This design was run with a modified .lib file in place of the original IHP SG13G2 PDK's. Gate delays, capacitances and power were changed (see the excerpt below), so these are not the results of the original IHP SG13G2. The PDK's .lef, .gds and wire RC files are unchanged.

$ cat src/rtl/gray_counter_sched.sv
// -----------------------------------------------------------------------------
// gray_counter_sched
//   Round-robin scheduler that shares one gray_counter between NREQ requesters.
//   Each granted burst optionally clears the counter, then issues req_len
//   clock-enable pulses. A shadow binary count tracks what the counter holds.
//
// Optional feature macro: GRAY_SCHED_ABORT_EN
//   When defined, adds input 'abort' (ends a RUN burst early) and output
//   'done_aborted' (qualifies 'done').
//
// Ports:
//   clk_counter, reset_counter_n : counter-domain clock, async active-low reset
//   req_valid/req_len/req_clear  : per-requester burst request (len field i at
//                                  [i*BURST_W +: BURST_W])
//   req_ready                    : one-hot accept strobe (combinational, IDLE)
//   hold                         : pauses increments while in RUN
//   ce, counter_clear            : counter enable / synchronous clear
//   grant_id                     : current/last granted requester
//   busy, done, done_id          : status; done is a one-cycle pulse
//   shadow_count, wrap           : expected counter value and rollover pulse
// -----------------------------------------------------------------------------
module gray_counter_sched #(
    parameter int NREQ    = 4,
    parameter int LENGTH  = 8,
    parameter int BURST_W = 8
) (
    input  logic                       clk_counter,
    input  logic                       reset_counter_n,
    input  logic [NREQ-1:0]            req_valid,
    output logic [NREQ-1:0]            req_ready,
    input  logic [NREQ*BURST_W-1:0]    req_len,
    input  logic [NREQ-1:0]            req_clear,
    input  logic                       hold,
`ifdef GRAY_SCHED_ABORT_EN
    input  logic                       abort,
    output logic                       done_aborted,
`endif
    output logic                       ce,
    output logic                       counter_clear,
    output logic [$clog2(NREQ)-1:0]    grant_id,
    output logic                       busy,
    output logic                       done,
    output logic [$clog2(NREQ)-1:0]    done_id,
    output logic [LENGTH-2:0]          shadow_count,
    output logic                       wrap
);

    localparam int IDW = $clog2(NREQ);
    localparam int SW  = LENGTH - 1;

    typedef enum logic [1:0] {
        S_IDLE  = 2'd0,
        S_CLEAR = 2'd1,
        S_RUN   = 2'd2,
        S_DONE  = 2'd3
    } state_t;

    state_t             r_state, w_state_n;
    logic [BURST_W-1:0] r_rem;
    logic [IDW-1:0]     r_grant;
    logic [IDW-1:0]     r_last;
    logic [SW-1:0]      r_shadow;

    logic               w_found;
    logic [IDW-1:0]     w_pick;
    logic [BURST_W-1:0] w_pick_len;
    logic               w_accept;
    logic               w_ce;
    logic               w_clr;
    logic               w_abort;

`ifdef GRAY_SCHED_ABORT_EN
    logic               r_aborted;
    assign w_abort = abort;
`else
    assign w_abort = 1'b0;
`endif

    // Round-robin search starting just after the last completed grant.
    always_comb begin
        w_found = 1'b0;
        w_pick  = '0;
        for (int k = 1; k <= NREQ; k++) begin
            if (!w_found && req_valid[(int'(r_last) + k) % NREQ]) begin
                w_found = 1'b1;
                w_pick  = IDW'((int'(r_last) + k) % NREQ);
            end
        end
    end

    assign w_pick_len = req_len[w_pick*BURST_W +: BURST_W];

    // ce/counter_clear are decoded from the state register and gated by
    // hold/abort so a pause or abort takes effect in the same cycle.
    always_comb begin
        w_state_n = r_state;
        w_ce      = 1'b0;
        w_clr     = 1'b0;
        w_accept  = 1'b0;
        req_ready = '0;
        case (r_state)
            S_IDLE: begin
                if (w_found) begin
                    w_accept          = 1'b1;
                    req_ready[w_pick] = 1'b1;
                    if (req_clear[w_pick])
                        w_state_n = S_CLEAR;
                    else if (w_pick_len == '0)
                        w_state_n = S_DONE;
                    else
                        w_state_n = S_RUN;
                end
            end
            S_CLEAR: begin
                w_clr     = 1'b1;
                w_state_n = (r_rem != '0) ? S_RUN : S_DONE;
            end
            S_RUN: begin
                if (w_abort) begin
                    w_state_n = S_DONE;
                end else if (!hold) begin
                    w_ce = 1'b1;
                    if (r_rem == BURST_W'(1))
                        w_state_n = S_DONE;
                end
            end
            S_DONE: begin
                w_state_n = S_IDLE;
            end
            default: w_state_n = S_IDLE;
        endcase
    end

    always_ff @(posedge clk_counter or negedge reset_counter_n) begin
        if (!reset_counter_n) begin
            r_state  <= S_IDLE;
            r_rem    <= '0;
            r_grant  <= '0;
            r_last   <= IDW'(NREQ - 1);
            r_shadow <= '0;
        end else begin
            r_state <= w_state_n;
            if (w_accept) begin
                r_rem   <= w_pick_len;
                r_grant <= w_pick;
            end else if (w_ce) begin
                r_rem <= r_rem - 1'b1;
            end
            if (r_state == S_DONE)
                r_last <= r_grant;
            if (w_clr)
                r_shadow <= '0;
            else if (w_ce)
                r_shadow <= r_shadow + 1'b1;
        end
    end

`ifdef GRAY_SCHED_ABORT_EN
    always_ff @(posedge clk_counter or negedge reset_counter_n) begin
        if (!reset_counter_n)
            r_aborted <= 1'b0;
        else if (w_accept)
            r_aborted <= 1'b0;
        else if (r_state == S_RUN && abort)
            r_aborted <= 1'b1;
    end
    assign done_aborted = (r_state == S_DONE) && r_aborted;
`endif

    assign ce            = w_ce;
    assign counter_clear = w_clr;
    assign grant_id      = r_grant;
    assign busy          = (r_state != S_IDLE);
    assign done          = (r_state == S_DONE);
    assign done_id       = done ? r_grant : '0;
    assign shadow_count  = r_shadow;
    // Rollover coincides with the ce that takes the shadow from all-ones to 0.
    assign wrap          = w_ce && (r_shadow == {SW{1'b1}});

endmodule

$ cat config.mk
export PLATFORM = ihp-sg13g2
export DESIGN_NAME = gray_counter_sched
export DESIGN_NICKNAME = d
export VERILOG_FILES = /design/src/rtl/gray_counter_sched.sv
export SDC_FILE = /design/constraint.sdc
export NUM_CORES = 1
export LEC_CHECK = 0
export BUFFER_PORTS_ARGS = -buffer_cell sg13g2_buf_2
export CAP_MARGIN = 20
export CORE_ASPECT_RATIO = 1.1
export CORE_MARGIN = 24
export CORE_UTILIZATION = 45
export CTS_BUF_LIST = sg13g2_buf_16
export CTS_CLUSTER_DIAMETER = 30
export CTS_CLUSTER_SIZE = 8
export DETAILED_ROUTE_END_ITERATION = 7
export LIB_FILES = /design/modified/sg13g2_stdcell_typ_1p20V_25C.lib
export MAX_ROUTING_LAYER = Metal4
export PLACE_DENSITY = 0.85
export SLEW_MARGIN = 0
export SYNTH_ARGS = -nofsm -noshare
export SYNTH_HDL_FRONTEND = slang
export SYNTH_SLANG_ARGS = --single-unit
$ cat constraint.sdc
create_clock -name clk_counter -period 1.05 [get_ports clk_counter]
set_input_delay 0 -clock clk_counter [delete_from_list [all_inputs] [get_ports clk_counter]]
set_output_delay 0 -clock clk_counter [all_outputs]
set_load 0.01 [all_outputs]
$ cat ihp-sg13g2_excerpts/config.mk
# Some lines of ihp-sg13g2/config.mk
# A value set with ?= is a default, which the design's own settings replace.
export DONT_USE_CELLS += \
sg13g2_lgcp_1 \
sg13g2_sighold \
sg13g2_slgcp_1 \
sg13g2_dfrbp_2
export MIN_ROUTING_LAYER    ?= Metal2
export MAX_ROUTING_LAYER    ?= Metal5
$ cat ihp-sg13g2_excerpts/tech.lef
# Some lines of ihp-sg13g2/lef/sg13g2_tech.lef
LAYER Metal2
  TYPE ROUTING ;
  DIRECTION VERTICAL ;
  PITCH 0.48 ;
  WIDTH 0.20 ;
END Metal2
LAYER Metal3
  TYPE ROUTING ;
  DIRECTION HORIZONTAL ;
  PITCH 0.42 ;
  WIDTH 0.20 ;
END Metal3
LAYER Metal4
  TYPE ROUTING ;
  DIRECTION VERTICAL ;
  PITCH 0.48 ;
  WIDTH 0.20 ;
END Metal4
LAYER Metal5
  TYPE ROUTING ;
  DIRECTION HORIZONTAL ;
  PITCH 0.42 ;
  WIDTH 0.20 ;
END Metal5
# Some lines of ihp-sg13g2/lef/sg13g2_stdcell.lef
SITE CoreSite
  CLASS CORE ;
  SIZE 0.48 BY 3.78 ;
END CoreSite
$ cat ihp-sg13g2_excerpts/setRC.tcl
# Some lines of ihp-sg13g2/setRC.tcl
# kohm/um and pF/um, for estimates until the routed wires are extracted.
set_layer_rc -layer Metal2 -resistance 2.53519E-03 -capacitance 1.69121E-04
set_layer_rc -layer Metal3 -resistance 1.54329E-03 -capacitance 1.82832E-04
set_layer_rc -layer Metal4 -resistance 6.31424E-04 -capacitance 1.66454E-04
set_layer_rc -layer Metal5 -resistance 6.84051E-04 -capacitance 8.57431E-05
set_wire_rc -signal -resistance 2.07259E-03 -capacitance 1.73072E-04
set_wire_rc -clock -resistance 2.48603E-03 -capacitance 1.44812E-04
$ cat ihp-sg13g2_excerpts/modified/cells.lib
/* Modified .lib (not the original IHP SG13G2 values) */
/* Excerpt of the modified library that the flow read. It holds, for a selection of cell families,
   the type with the most instances after synthesis of run 1. Some cells of the worst setup path
   after synthesis of run 1 are included. Some of that path's arcs have their delay table, with only
   the index points near the path's slews and loads. Where several tables fit an arc's edges, the
   slowest sets its delay; tables that set no delay on this path are left out. The other tables are
   samples, cut to their first index points. Everything else is left out. */
/* /design/modified/sg13g2_stdcell_typ_1p20V_25C.lib (modified) */
library (sg13g2_stdcell_typ_1p20V_25C) {
  delay_model : table_lookup;
  capacitive_load_unit (1,pf);
  leakage_power_unit : "1pW";
  time_unit : "1ns";
  voltage_unit : "1V";
  nom_voltage : 1.2;
  power_lut_template (POWER_7x7ds1) {
    variable_1 : input_transition_time;
    variable_2 : total_output_net_capacitance;
  }
  lu_table_template (TIMING_DELAY_7x7ds1) {
    variable_1 : input_net_transition;
    variable_2 : total_output_net_capacitance;
  }
  power_lut_template (passive_POWER_7x1ds1) {
    variable_1 : input_transition_time;
  }
  cell (sg13g2_a21o_1) {
    area : 12.7008;
    cell_leakage_power : 60.1525;
    pin (X) {
      direction : "output";
      function : "((A1*A2)+B1)";
    }
    pin (A1) {
      direction : "input";
      capacitance : 0.00339697;
    }
    pin (A2) {
      direction : "input";
      capacitance : 0.00350918;
    }
    pin (B1) {
      direction : "input";
      capacitance : 0.00328954;
    }
  }
  cell (sg13g2_a22oi_1) {
    area : 10.8486;
    pin (Y) {
      direction : "output";
      function : "!((A1*A2)+(B1*B2))";
      timing () {
        related_pin : "B1";
        timing_sense : negative_unate;
        timing_type : combinational;
        when : "(A1 * !A2)";
        cell_fall (TIMING_DELAY_7x7ds1) {
          index_1 ("0.0186, 0.0966, 0.174");
          index_2 ("0.001, 0.0234");
          values ( \
            "0.0216092, 0.0728877", \
            "0.0357906, 0.0933763", \
            "0.0444123, 0.110746" \
          );
        }
      }
    }
    pin (A1) {
      direction : "input";
      capacitance : 0.00387951;
    }
    pin (A2) {
      direction : "input";
      capacitance : 0.00386961;
    }
    pin (B1) {
      direction : "input";
      capacitance : 0.00379734;
    }
    pin (B2) {
      direction : "input";
      capacitance : 0.00376924;
    }
  }
  cell (sg13g2_and2_1) {
    area : 9.072;
    cell_leakage_power : 107.336;
    pin (X) {
      direction : "output";
      function : "(A*B)";
      timing () {
        related_pin : "A";
        timing_sense : positive_unate;
        timing_type : combinational;
        cell_rise (TIMING_DELAY_7x7ds1) {
          index_1 ("0.0186, 0.0966, 0.174");
          index_2 ("0.001, 0.0234");
          values ( \
            "0.0424304, 0.0864525", \
            "0.0630318, 0.107677", \
            "0.076551, 0.121725" \
          );
        }
      }
    }
    pin (A) {
      direction : "input";
      capacitance : 0.0022883;
    }
    pin (B) {
      direction : "input";
      capacitance : 0.00228251;
    }
  }
  cell (sg13g2_buf_4) {
    area : 14.5152;
    cell_leakage_power : 192.292;
    pin (X) {
      direction : "output";
      function : "A";
      timing () {
        related_pin : "A";
        timing_sense : positive_unate;
        timing_type : combinational;
        cell_rise (TIMING_DELAY_7x7ds1) {
          index_1 ("0.0186, 0.0966, 0.174");
          index_2 ("0.001, 0.0936, 0.156");
          values ( \
            "0.0432262, 0.0893479, 0.116201", \
            "0.0686628, 0.115506, 0.14222", \
            "0.0866621, 0.135014, 0.161624" \
          );
        }
      }
    }
    pin (A) {
      direction : "input";
      capacitance : 0.00392428;
    }
  }
  cell (sg13g2_dfrbpq_1) {
    area : 48.9888;
    cell_leakage_power : 188.891;
    pin (Q) {
      direction : "output";
      function : "IQ";
      timing () {
        related_pin : "CLK";
        timing_sense : non_unate;
        timing_type : rising_edge;
        cell_fall (TIMING_DELAY_7x7ds1) {
          index_1 ("0.0186, 0.0966");
          index_2 ("0.001, 0.0234");
          values ( \
            "0.0833139, 0.112924", \
            "0.103623, 0.133301" \
          );
        }
      }
    }
    pin (CLK) {
      direction : "input";
      capacitance : 0.00301895;
      internal_power () {
        rise_power (passive_POWER_7x1ds1) {
          index_1 ("0.0186, 0.0966, 0.174");
          values ( \
            "0.0117096, 0.0113001, 0.0113281" \
          );
        }
      }
    }
    pin (D) {
      direction : "input";
      capacitance : 0.00154739;
    }
    pin (RESET_B) {
      direction : "input";
      capacitance : 0.00554446;
    }
    ff (IQ,IQN) {
      clear : "RESET_B'";
      clocked_on : "CLK";
      next_state : "D";
    }
  }
  cell (sg13g2_inv_1) {
    area : 5.4432;
    cell_leakage_power : 29.6115;
    pin (Y) {
      direction : "output";
      function : "!(A)";
      timing () {
        related_pin : "A";
        timing_sense : negative_unate;
        timing_type : combinational;
        cell_rise (TIMING_DELAY_7x7ds1) {
          index_1 ("0.0186, 0.0966");
          index_2 ("0.001, 0.0234");
          values ( \
            "0.0187139, 0.0772562", \
            "0.0362484, 0.115915" \
          );
        }
      }
    }
    pin (A) {
      direction : "input";
      capacitance : 0.0028101;
    }
  }
  cell (sg13g2_mux2_1) {
    area : 18.144;
    pin (X) {
      direction : "output";
      function : "(!S*A0)+(S*A1)";
      timing () {
        related_pin : "S";
        timing_sense : negative_unate;
        timing_type : combinational;
        when : "(A0 * !A1)";
        cell_rise (TIMING_DELAY_7x7ds1) {
          index_1 ("0.0186, 0.0966, 0.174");
          index_2 ("0.001, 0.0234");
          values ( \
            "0.117873, 0.1885", \
            "0.15184, 0.222573", \
            "0.172964, 0.243671" \
          );
        }
      }
    }
    pin (A0) {
      direction : "input";
      capacitance : 0.00330885;
    }
    pin (A1) {
      direction : "input";
      capacitance : 0.00343269;
    }
    pin (S) {
      direction : "input";
      capacitance : 0.00600987;
    }
  }
  cell (sg13g2_mux4_1) {
    area : 38.1024;
    cell_leakage_power : 241.787;
    pin (X) {
      direction : "output";
      function : "(A0*(!S0*!S1))+(A1*(S0*!S1))+(A2*(!S0*S1))+(A3*(S0*S1))";
      internal_power () {
        related_pin : "S1";
        rise_power (POWER_7x7ds1) {
          index_1 ("0.0186, 0.0966");
          index_2 ("0.001, 0.0234");
          values ( \
            "0.00989051, 0.0102884", \
            "0.0102807, 0.0107627" \
          );
        }
      }
    }
    pin (A0) {
      direction : "input";
      capacitance : 0.00331106;
    }
    pin (A1) {
      direction : "input";
      capacitance : 0.00328409;
    }
    pin (A2) {
      direction : "input";
      capacitance : 0.00330945;
    }
    pin (A3) {
      direction : "input";
      capacitance : 0.00338294;
    }
    pin (S0) {
      direction : "input";
      capacitance : 0.00981605;
    }
    pin (S1) {
      direction : "input";
      capacitance : 0.00597148;
    }
  }
  cell (sg13g2_nand2_1) {
    area : 7.2576;
    cell_leakage_power : 42.2477;
    pin (Y) {
      direction : "output";
      function : "!(A*B)";
      timing () {
        related_pin : "A";
        timing_sense : negative_unate;
        timing_type : combinational;
        cell_fall (TIMING_DELAY_7x7ds1) {
          index_1 ("0.0186, 0.0966");
          index_2 ("0.001, 0.0234, 0.039");
          values ( \
            "0.0174866, 0.0720024, 0.108972", \
            "0.0307001, 0.0960474, 0.133503" \
          );
        }
      }
    }
    pin (A) {
      direction : "input";
      capacitance : 0.00337654;
    }
    pin (B) {
      direction : "input";
      capacitance : 0.0034844;
    }
  }
  cell (sg13g2_nor2_1) {
    area : 7.2576;
    cell_leakage_power : 33.9986;
    pin (Y) {
      direction : "output";
      function : "!(A+B)";
      internal_power () {
        related_pin : "B";
        rise_power (POWER_7x7ds1) {
          index_1 ("0.0186, 0.0966, 0.174");
          index_2 ("0.001, 0.0234, 0.039");
          values ( \
            "0.00201821, 0.00239569, 0.00239796", \
            "0.00194284, 0.00216684, 0.00219893", \
            "0.00208206, 0.00214686, 0.00216406" \
          );
        }
      }
    }
    pin (A) {
      direction : "input";
      capacitance : 0.00279743;
    }
    pin (B) {
      direction : "input";
      capacitance : 0.00268554;
    }
  }
  cell (sg13g2_nor4_2) {
    area : 21.7728;
    pin (Y) {
      direction : "output";
      function : "!(A+B+C+D)";
      timing () {
        related_pin : "A";
        timing_sense : negative_unate;
        timing_type : combinational;
        cell_rise (TIMING_DELAY_7x7ds1) {
          index_1 ("0.0186, 0.0966");
          index_2 ("0.001, 0.0468, 0.078");
          values ( \
            "0.0722826, 0.250974, 0.370821", \
            "0.088829, 0.267878, 0.388155" \
          );
        }
      }
    }
    pin (A) {
      direction : "input";
      capacitance : 0.00529817;
    }
    pin (B) {
      direction : "input";
      capacitance : 0.00525979;
    }
    pin (C) {
      direction : "input";
      capacitance : 0.0052183;
    }
    pin (D) {
      direction : "input";
      capacitance : 0.00509125;
    }
  }
  cell (sg13g2_o21ai_1) {
    area : 9.072;
    cell_leakage_power : 77.2504;
    pin (Y) {
      direction : "output";
      function : "!((A1+A2)*B1)";
      timing () {
        related_pin : "B1";
        timing_sense : negative_unate;
        timing_type : combinational;
        when : "(!A1 * A2)";
        cell_rise (TIMING_DELAY_7x7ds1) {
          index_1 ("0.0186, 0.0966");
          index_2 ("0.001, 0.0234");
          values ( \
            "0.0246386, 0.0976312", \
            "0.0469925, 0.138421" \
          );
        }
      }
    }
    pin (A1) {
      direction : "input";
      capacitance : 0.00387728;
    }
    pin (A2) {
      direction : "input";
      capacitance : 0.00384169;
    }
    pin (B1) {
      direction : "input";
      capacitance : 0.00369107;
    }
  }
  cell (sg13g2_or3_1) {
    area : 12.7008;
    cell_leakage_power : 60.9615;
    pin (X) {
      direction : "output";
      function : "(A+B+C)";
      timing () {
        related_pin : "A";
        timing_sense : positive_unate;
        timing_type : combinational;
        cell_rise (TIMING_DELAY_7x7ds1) {
          index_1 ("0.0186, 0.0966, 0.174");
          index_2 ("0.001, 0.0234");
          values ( \
            "0.0490629, 0.10047", \
            "0.0801359, 0.131843", \
            "0.101262, 0.153798" \
          );
        }
      }
    }
    pin (A) {
      direction : "input";
      capacitance : 0.00254235;
    }
    pin (B) {
      direction : "input";
      capacitance : 0.00247708;
    }
    pin (C) {
      direction : "input";
      capacitance : 0.00235502;
    }
  }
  cell (sg13g2_xnor2_1) {
    area : 14.5152;
    cell_leakage_power : 126.599;
    pin (Y) {
      direction : "output";
      function : "!(A^B)";
      timing () {
        related_pin : "A";
        timing_sense : non_unate;
        timing_type : combinational;
        cell_rise (TIMING_DELAY_7x7ds1) {
          index_1 ("0.0186, 0.0966, 0.174");
          index_2 ("0.001, 0.0234, 0.039");
          values ( \
            "0.0288299, 0.0987999, 0.146464", \
            "0.043427, 0.115849, 0.163706", \
            "0.052495, 0.130575, 0.178845" \
          );
        }
      }
    }
    pin (A) {
      direction : "input";
      capacitance : 0.00494718;
    }
    pin (B) {
      direction : "input";
      capacitance : 0.00447771;
    }
  }
}
# results with the modified .lib
Cells and area after synthesis of run 1, for the excerpt's cell types:

Cells by type
* dfrbpq_1: number 21, area 1028.8 sq um
* nor2_1: number 18, area 130.6 sq um
* o21ai_1: number 11, area 99.8 sq um
* nand2_1: number 10, area 72.6 sq um
* mux4_1: number 9, area 342.9 sq um
* and2_1: number 7, area 63.5 sq um
* xnor2_1: number 6, area 87.1 sq um
* inv_1: number 5, area 27.2 sq um
* mux2_1: number 3, area 54.4 sq um
* buf_4: number 3, area 43.5 sq um
* a21o_1: number 3, area 38.1 sq um
* nor4_2: number 2, area 43.5 sq um
* a22oi_1: number 2, area 21.7 sq um
* or3_1: number 1, area 12.7 sq um
* other types (14): number 38, area 408.2 sq um
* total: number 139, area 2474.8 sq um

Cell delays on the worst setup path before layout of run 1:

OpenSTA, ideal clock, no wires.

* kind: register to register
* clock arrival at the launching flip-flop: 0.0000 ns

Arcs
* dfrbpq_1: timing arc CLK -> Q, edge in and out rise -> fall, input slew 0.0000 ns, fanout 6, load 0.0201 pF, cell delay 0.1037 ns, output arrival 0.1037 ns
* mux2_1: timing arc S -> X, edge in and out fall -> rise, input slew 0.0374 ns, fanout 1, load 0.0040 pF, cell delay 0.1354 ns, output arrival 0.2391 ns
* a22oi_1: timing arc B1 -> Y, edge in and out rise -> fall, input slew 0.0354 ns, fanout 1, load 0.0036 pF, cell delay 0.0307 ns, output arrival 0.2698 ns
* o21ai_1: timing arc B1 -> Y, edge in and out fall -> rise, input slew 0.0279 ns, fanout 1, load 0.0041 pF, cell delay 0.0377 ns, output arrival 0.3075 ns
* buf_4: timing arc A -> X, edge in and out rise -> rise, input slew 0.0729 ns, fanout 5, load 0.0452 pF, cell delay 0.0832 ns, output arrival 0.3907 ns
* mux4_1: timing arc S0 -> X, edge in and out rise -> fall, input slew 0.0381 ns, fanout 2, load 0.0087 pF, cell delay 0.2372 ns, output arrival 0.6280 ns
* nor4_2: timing arc A -> Y, edge in and out fall -> rise, input slew 0.0571 ns, fanout 1, load 0.0034 pF, cell delay 0.0899 ns, output arrival 0.7179 ns
* nand2_1: timing arc A -> Y, edge in and out rise -> fall, input slew 0.0614 ns, fanout 1, load 0.0036 pF, cell delay 0.0318 ns, output arrival 0.7497 ns
* a22oi_1: timing arc B1 -> Y, edge in and out fall -> rise, input slew 0.0238 ns, fanout 1, load 0.0015 pF, cell delay 0.0342 ns, output arrival 0.7839 ns

* data arrival time: 0.7839 ns
* required time: 0.9858 ns
* setup slack: 0.2019 ns

# results with the modified .lib
==> results.txt, run 1 <==
The floorplan step defined a die boundary enclosing 14,900 sq um. The endpoint identified for the worst register-to-register timing path is r_state[1]$_DFFE_PN0P_. The width of the die is 119 um, and the tap cell instance count is 0. Cell chosen for the clock root: sg13g2_buf_16. Headroom to the max-slew limit: 94.4%.

Clock-pin slew was measured on the worst setup and hold paths at 0.01 ns. The tools report the final routed DRC violation total as 0. The mean instance size in the synthesized netlist is 17.8 sq um, and the power density normalized to cell area is 1400 nW/um^2. In this run the critical register-to-register path is launched from r_last[1]$_DFFE_PN1P_.

The via count of the first global-routing pass was 1,360. For this run, the top clock speed supported by timing is 1.05 GHz. Setup slack on the worst reg-to-reg path comes out at 0.10 ns. The most common library cell in the layout ignoring fill and taps is sg13g2_buf_2. The worst setup path is of the reg2reg kind.

The die is 126 um tall. Total power for the finished layout comes to 0.00461 W. Along the worst path, the maximum fanout reaches 6.

After detailed routing, the average wire length per cell comes to 26.2 um. The worst-margin pin slew is 0.140 ns, and the number of buffers between clock root and the deepest sink is 2. For this block, the via count after detailed routing is 1,194. The max-fanout violation count was 0.

The multi-input combinational cells in the finished layout cover a total of 1340 sq um. Post-synth net total: 182. In this run the worst setup path terminates at r_state[1]$_DFFE_PN0P_. For the worst-skew pair, the clock arrives at the later sink with an insertion delay of 0.08 ns.

The share of the Yosys chip area taken by registers is 41.6%. In this run the worst hold path is classified as in2async. Once detail routing completed, the nets flagged for antenna violations numbered 0. The count of pins on the block boundary was 63. The total leakage power came out at 59.4 nW. The area growth from synthesis to layout is 33.1%. Max-cap violations in this run came to 0. The flow ran to the end, and the final reports show no timing, DRC or antenna violations. The starting utilization of the core area was 48.8%. The number of input and output port buffers inserted was 62. Of the available clock period, the critical path in the final layout requires 90.3%.

The share of layout cells above drive strength 1 was 34.4%; the routed wire length was 5.63 mm. TritonCTS built the clock tree. In this run the number of H-tree levels came out at 2.

Portion of synthesized cell area occupied by the leading cell type: 41.6%. The clock period could shrink to 0.948 ns. The largest clock skew in the final design was 0.000651 ns; the number of buffers added by the clock tree synthesis step was 5. Setup repair after global routing left no endpoint under its margin. For the setup-violating endpoint count in the final report, the log shows 0.

The remaining global-route overflow is 0, and the count of antenna diodes in the layout is 0. The synthesized design spends more area on one cell type than any other, namely sg13g2_dfrbpq_1. In this run the cell area of the synthesized design comes to 2470 sq um.

The utilization after layout came out at 65.0%. The logs give 0 for the final max-slew violation count and 0 for the initial antenna violation count. Routability-driven placement finished with a final weighted congestion of 0.789.

STA classifies the critical path endpoint as a register. The net count of the finished layout is 257. The tools report the total count of hold-check failures in the final report as 0. In the final timing run, aggregate negative setup slack is 0 ns.

The total iterations of the first detailed-routing run was 4. By area the synthesized netlist is led by sg13g2_dfrbpq_1 42%, sg13g2_mux4_1 14%, sg13g2_nor2_1 5.3%, sg13g2_o21ai_1 4.0%, sg13g2_xnor2_1 3.5%. Entering global routing, the biggest net connects 9 pins.

The post-detailed-placement half-perimeter wirelength came out at 4.74 mm. Synthesis inferred 21 register bits. The run gives 139 as the number of cells produced by synthesis.

The run gives 8.78 mm as the first-pass GRT wire length. Counting every sink on the clock net gives 21. Maximum vdd ir drop: 5.38 mV. The core box area was 5070 sq um.

The non-filler instance count after layout came out at 215. The tools report the start point of the critical path as r_last[1]$_DFFE_PN1P_. The warning count from the yosys run was 1; the endpoint arrival time on the critical path was 0.96 ns. The detail-routed via count per cell was 5.55; the data required time at the worst endpoint was 1.06 ns. After filler insertion, the fill cell instance count of the layout stands at 259. Initial DRC count: 46. Registers take 1030 sq um. The logs give 207 for the count of placed standard cells including taps and 28 for the count of cell types in the netlist. The kind of start point of the critical path was a register. The floorplan has 19 rows. The run gives 0 as the number of hold buffers added after cts. For the worst flop-to-flop path, the logic depth is 7. Leaving out fill and tap cells, the most frequent cells in the layout are 64 x sg13g2_buf_2, 21 x sg13g2_dfrbpq_1, 18 x sg13g2_nor2_1. In the global route stage, overall resource usage came out at 7.41%.
-- kinds of logic (layout without fill, tap and decap cells) --
logic type | count (synthesis) | in the layout | share of synthesized area, %
xor+xnor | 10 | 10 | 5.87
mux | 13 | 13 | 16.9
simple gates | 64 | 64 | 23.5
buf+inv | 12 | 88 | 4.69
flops | 21 | 21 | 41.6
compound gates | 19 | 19 | 7.55
-- layer usage --
metal   vias to the layer above  wire, um  track usage [%]
Metal2                      521      2570             11.2
Metal3                       11      3010             10.2
Metal4                        0        57                0
Metal5                        -         0                -
Metal1                      662         -                -
-- synth_stat cells (all sizes together) --
| cell type | n |
|---|---|
| dfrbpq | 21 |
| nor2 | 18 |
| o21ai | 11 |
| nand2 | 10 |
| mux4 | 9 |
| and2 | 7 |
| buf | 7 |
| xnor2 | 6 |
| inv | 5 |
| nand2b | 5 |
| nand3 | 5 |
| nor2b | 5 |
| nor3 | 5 |
| mux2 | 4 |
| xor2 | 4 |
| a21o | 3 |
| a21oi | 3 |
| a22oi | 2 |
| and3 | 2 |
| nand4 | 2 |
| nor4 | 2 |
| nand3b | 1 |
| or2 | 1 |
| or3 | 1 |
-- metrics by stage --
step                      hold WS (ns)  worst slack, ns  cell area, sq um
after floorplan                 0.0312            0.202              2470
after global placement           0.135            0.104              3040
after detailed placement         0.137           0.0683              3040
after CTS                       0.0570           0.0615              3290
after global routing            0.0595           0.0300              3290
final                           0.0611            0.102              3290
-- worst min path at each step --
stage / startpoint / endpoint / slack (ns) / depth (start not counted)
finish: reset_counter_n / r_rem[5]$_DFFE_PN0P_ / 0.06 / 1
global route: reset_counter_n / r_rem[6]$_DFFE_PN0P_ / 0.06 / 1
CTS: reset_counter_n / r_rem[3]$_DFFE_PN0P_ / 0.06 / 1
detailed placement: reset_counter_n / r_rem[3]$_DFFE_PN0P_ / 0.14 / 1
global placement: reset_counter_n / r_rem[5]$_DFFE_PN0P_ / 0.14 / 1
floorplan: hold / ce / 0.03 / 1
-- repair_timing --
action                                  CTS  global route
endpoints found under the setup margin    0             2
gates resized for setup                   0             2
setup buffers                             0             0
-- area by class of cell --
cell class	instances	area share (%)
inverters	5	0.826
flip-flops and latches	21	31.2
clock buffers	5	6.88
multi-input cells	106	40.5
repair buffers	75	20.0
clock inverters	3	0.496
-- registers in the layout (all words and copies together) (netlist names) --
| signal | cells |
|---|---|
| grant_id | 2 |
| r_last | 2 |
| r_rem | 8 |
| r_state | 2 |
| shadow_count | 7 |
-- worst max-delay path, cell delays in order (launching register included) --
cell             delay, ns
sg13g2_dfrbpq_1       0.12
sg13g2_nand2b_1       0.07
sg13g2_o21ai_1        0.08
sg13g2_nand2b_2       0.10
sg13g2_buf_1          0.09
sg13g2_mux4_1         0.27
sg13g2_o21ai_1        0.09
sg13g2_nor2b_1        0.07
-- where the power goes --
| part | switching, W | internal (W) | total, W |
|---|---|---|---|
| logic | 0.000679 | 0.000934 | 0.00161 |
| registers | 0.000212 | 0.00171 | 0.00192 |
| clock network | 0.000264 | 0.000813 | 0.00108 |
Power figures use the tool's default switching activity.
==> run 2, diff against run 1 <==
- ABC_AREA: not set -> 0
- clock period: 1.05 -> 0.9 ns (I/O delays scaled with it)
# results with the modified .lib
==> results.txt, run 2 (synthesized netlist as in run 1, its figures left out) <==
The run finished with clean final reports. The logs give 65 (was 46) for the initial DRC count and 22.9% (was 23.3%) for the portion of total power attributed to the clock network. The tools report the sum of negative setup slack as 0 ns (unchanged). The logs give 1330 sq um (was 1340 sq um) for the area taken by multi-input logic gates and 0.00140 W (was 0.00116 W) for the reported net switching power. The worst hold slack after final layout was 0.0542 ns (was 0.0611 ns). Commonest cells after routing, fill and taps aside: 63 x sg13g2_buf_2, 20 x sg13g2_dfrbpq_1, 18 x sg13g2_nor2_1 (was 64 x sg13g2_buf_2, 21 x sg13g2_dfrbpq_1, 18 x sg13g2_nor2_1). The number of cell rows was 19 (unchanged). The most common library cell in the layout ignoring fill and taps is sg13g2_buf_2 (unchanged).

The number of hold buffers added after cts came out at 0 (unchanged). Startpoint-to-endpoint class of the critical path: reg2reg (unchanged). TritonCTS built the clock tree.

The path category of the worst min-delay check is in2async (unchanged). Kind of capture point of the worst setup path: a register (unchanged). Register containing the most flip-flops in the final layout: r_rem (unchanged). The logs give 63 (unchanged) for the count of pins on the block boundary and 209 (was 207) for the count of placed standard cells including taps. The maximum fanout along the worst path is 4 (was 6), and the first-pass GRT wire length is 8.71 mm (was 8.78 mm). The maximum vdd ir drop was 9.01 mV (was 5.38 mV). The final worst slack is 0.0386 ns (was 0.102 ns), and the wire length the detailed router placed on Metal2 is 2.56 mm (was 2.57 mm). The logs give 2 (unchanged) for the number of buffers between clock root and the deepest sink and 0.08 ns (about the same) for the insertion delay to the later sink of the worst-skew pair.

Cell with the largest stage delay on the worst path: sg13g2_mux4_1 (unchanged). The total count of hold-check failures in the final report is 0 (unchanged). For the total iterations of the first detailed-routing run, the log shows 4 (unchanged).

The minimum clock period was 0.861 ns (was 0.948 ns). The endpoint of the most critical register-to-register path is r_state[0]$_DFFE_PN0P_ (was r_state[1]$_DFFE_PN0P_). The run gives 0 (unchanged) as the final max-slew violation count. Core box area: 5070 sq um (unchanged). The endpoint arrival time on the critical path is 0.88 ns (was 0.96 ns), and the remaining global-route overflow is 0 (unchanged).

Routed wire length: 5.79 mm (was 5.63 mm). For the register area, the log shows 1030 sq um (about the same). The tools report the headroom to the max-slew limit as 94.0% (was 94.4%). The placer's final routability congestion estimate is 0.755 (was 0.789), and the die outline area is 14,900 sq um (unchanged).

The relative contribution of sequential cells to total power was 40.1% (was 41.7%); the final routed DRC violation total was 0 (unchanged). The clock slew at the register clock pins of the worst setup and hold paths works out to 0.01 ns (about the same). Wire length per cell: 26.1 um (was 26.2 um). The switching fraction of total power is 25.1% (about the same). The logs give 0 (unchanged) for the max-cap violation count and 264 (was 257) for the number of nets in the finished design. The number of cell instances on the worst register-to-register path is 8 (was 7).

The tools report the via count of the first global-routing pass as 1,380 (was 1,360). The run gives 0 (unchanged) as the count of antenna diodes in the layout. The width of the die was 119 um (unchanged). The logs give 1,272 (was 1,194) for the count of vias placed by the detailed router and 0 (unchanged) for the max-fanout violation count. The H-tree depth came out at 2 (unchanged). Cell chosen for the clock root: sg13g2_buf_16 (unchanged). The non-filler instance count after layout came out at 222 (was 215).

The share of layout cells above drive strength 1 was 34.2% (was 34.4%). The kind of cell adding the most delay to the critical path was multiplexers (unchanged). The ratio of final minimum period to clock period is 95.7% (was 90.3%).

The worst flop-to-flop path startpoint was r_last[1]$_DFFE_PN1P_ (unchanged). The wire length on Metal4 was 52 um (was 57 um); the detail-routed via count per cell was 5.73 (was 5.55). The remaining antenna violation count is 0 (unchanged).

The tools report the sum of Metal3 wire segment lengths after detailed routing as 3.18 mm (was 3.01 mm). Peak per-stage delay on the critical path: 0.24 ns (was 0.27 ns). The number of fillers in the final layout is 242 (was 259). The kind of start point of the critical path is a register (unchanged). The post-placement setup slack was 0.0322 ns (was 0.0683 ns); the number of clock sinks seen by CTS was 21 (unchanged). The power density normalized to cell area came out at 1640 nW/um^2 (was 1400 nW/um^2). List of cells traversed by the critical path: mux2_1 > a22oi_1 > o21ai_1 > buf_8 > mux4_1 > nor4_2 > nand2_1 > a22oi_1 (was nand2b_1 > o21ai_1 > nand2b_2 > buf_1 > mux4_1 > o21ai_1 > nor2b_1). The maximum number of pins on one net before global-route repair is 9 (unchanged).

The worst-margin pin slew is 0.150 ns (was 0.140 ns), and the buffer and inverter count on the worst path is 1 (unchanged). The tap cell instance count is 0 (unchanged). The logs give 0.00416 W (was 0.00345 W) for the internal power summed over all cells and 5 (unchanged) for the number of buffers added by the clock tree synthesis step.

For the initial antenna violation count, the log shows 0 (unchanged). The number of flip-flops in the largest register is 8 (unchanged). The tools report the starting utilization of the core area as 48.8% (unchanged). For the combinational power share, the log shows 37.0% (was 35.0%). For the global routing usage summed across all routing layers, the log shows 7.45% (was 7.41%). The die height came out at 126 um (unchanged).

The number of input and output port buffers inserted works out to 62 (unchanged). The setup-violating endpoint count in the final report is 0 (unchanged), and the layout overhead on the synthesized area is 37.0% (was 33.1%). The tools report the post-detailed-placement half-perimeter wirelength as 4.88 mm (was 4.74 mm).

The maximum achievable frequency is 1.16 GHz (was 1.05 GHz). The most prevalent standard cell on the critical path was sg13g2_a22oi_1 (was sg13g2_o21ai_1). The run gives 0.04 ns (was 0.10 ns) as the setup slack on the worst flop-to-flop path. For the total leakage power, the log shows 58.8 nW (was 59.4 nW).

The tools report the largest clock skew in the final design as 0.000795 ns (was 0.000651 ns). The data required time at the worst endpoint was 0.91 ns (was 1.06 ns); the utilization after layout was 66.9% (was 65.0%).
-- run 2: cell types whose count changed in the layout (fill, tap and decap cells not counted), sizes merged --
| cell | before | now |
|---|---|---|
| buf | 80 | 87 |
-- run 2: metrics by stage --
step / area [sq um] / power, W
2_1_floorplan: 2470 / 0.00361
3_3_place_gp: 3100 / 0.00417
3_5_place_dp: 3100 / 0.00422
4_1_cts: 3340 / 0.00550
5_1_grt: 3390 / 0.00584
6_report: 3390 / 0.00556
-- run 2: per-layer routing --
| layer | up-vias | track usage (%) | share of wire, % |
|---|---|---|---|
| Metal1 | 680 | - | - |
| Metal3 | 24 | 10.3 | 55 |
| Metal5 | - | - | 0 |
| Metal4 | 0 | 0 | 0.90 |
| Metal2 | 568 | 11.2 | 44 |
-- run 2: power by group through the flow --
stage	sequential, W	clock [W]	combinational (W)
4_1_cts	0.00223	0.00128	0.00199
5_1_grt	0.00228	0.00133	0.00223
6_report	0.00223	0.00128	0.00206
3_5_place_dp	0.00223	0	0.00199
3_3_place_gp	0.00222	0	0.00195
2_1_floorplan	0.00222	0	0.00139
-- run 2: what timing repair did --
item / CTS / global route
setup buffers: 0 / 5
setup endpoints to repair: 0 / 2
resized for setup: 0 / 3
-- run 2: worst max path at each step --
stage                                startpoint                endpoint  slack, ns  depth (start not counted)
after global routing      r_last[1]$_DFFE_PN1P_  r_state[0]$_DFFE_PN0P_     -0.004                          8
final                     r_last[1]$_DFFE_PN1P_  r_state[0]$_DFFE_PN0P_       0.04                          8
after CTS                 r_last[1]$_DFFE_PN1P_  r_state[0]$_DFFE_PN0P_       0.03                          9
after detailed placement  r_last[1]$_DFFE_PN1P_  r_state[0]$_DFFE_PN0P_       0.03                          9
after global placement    r_last[1]$_DFFE_PN1P_  r_state[0]$_DFFE_PN0P_       0.05                          8
after floorplan           r_last[1]$_DFFE_PN1P_  r_state[0]$_DFFE_PN0P_       0.05                          8
-- run 2: layout make-up --
class                           instances  share of cell area (%)
Clock inverter                          3                   0.482
Clock buffer                            5                    6.69
Multi-Input combinational cell        106                    39.2
Sequential cell                        21                    30.4
Inverter                                5                   0.803
Timing Repair Buffer                   82                    22.4
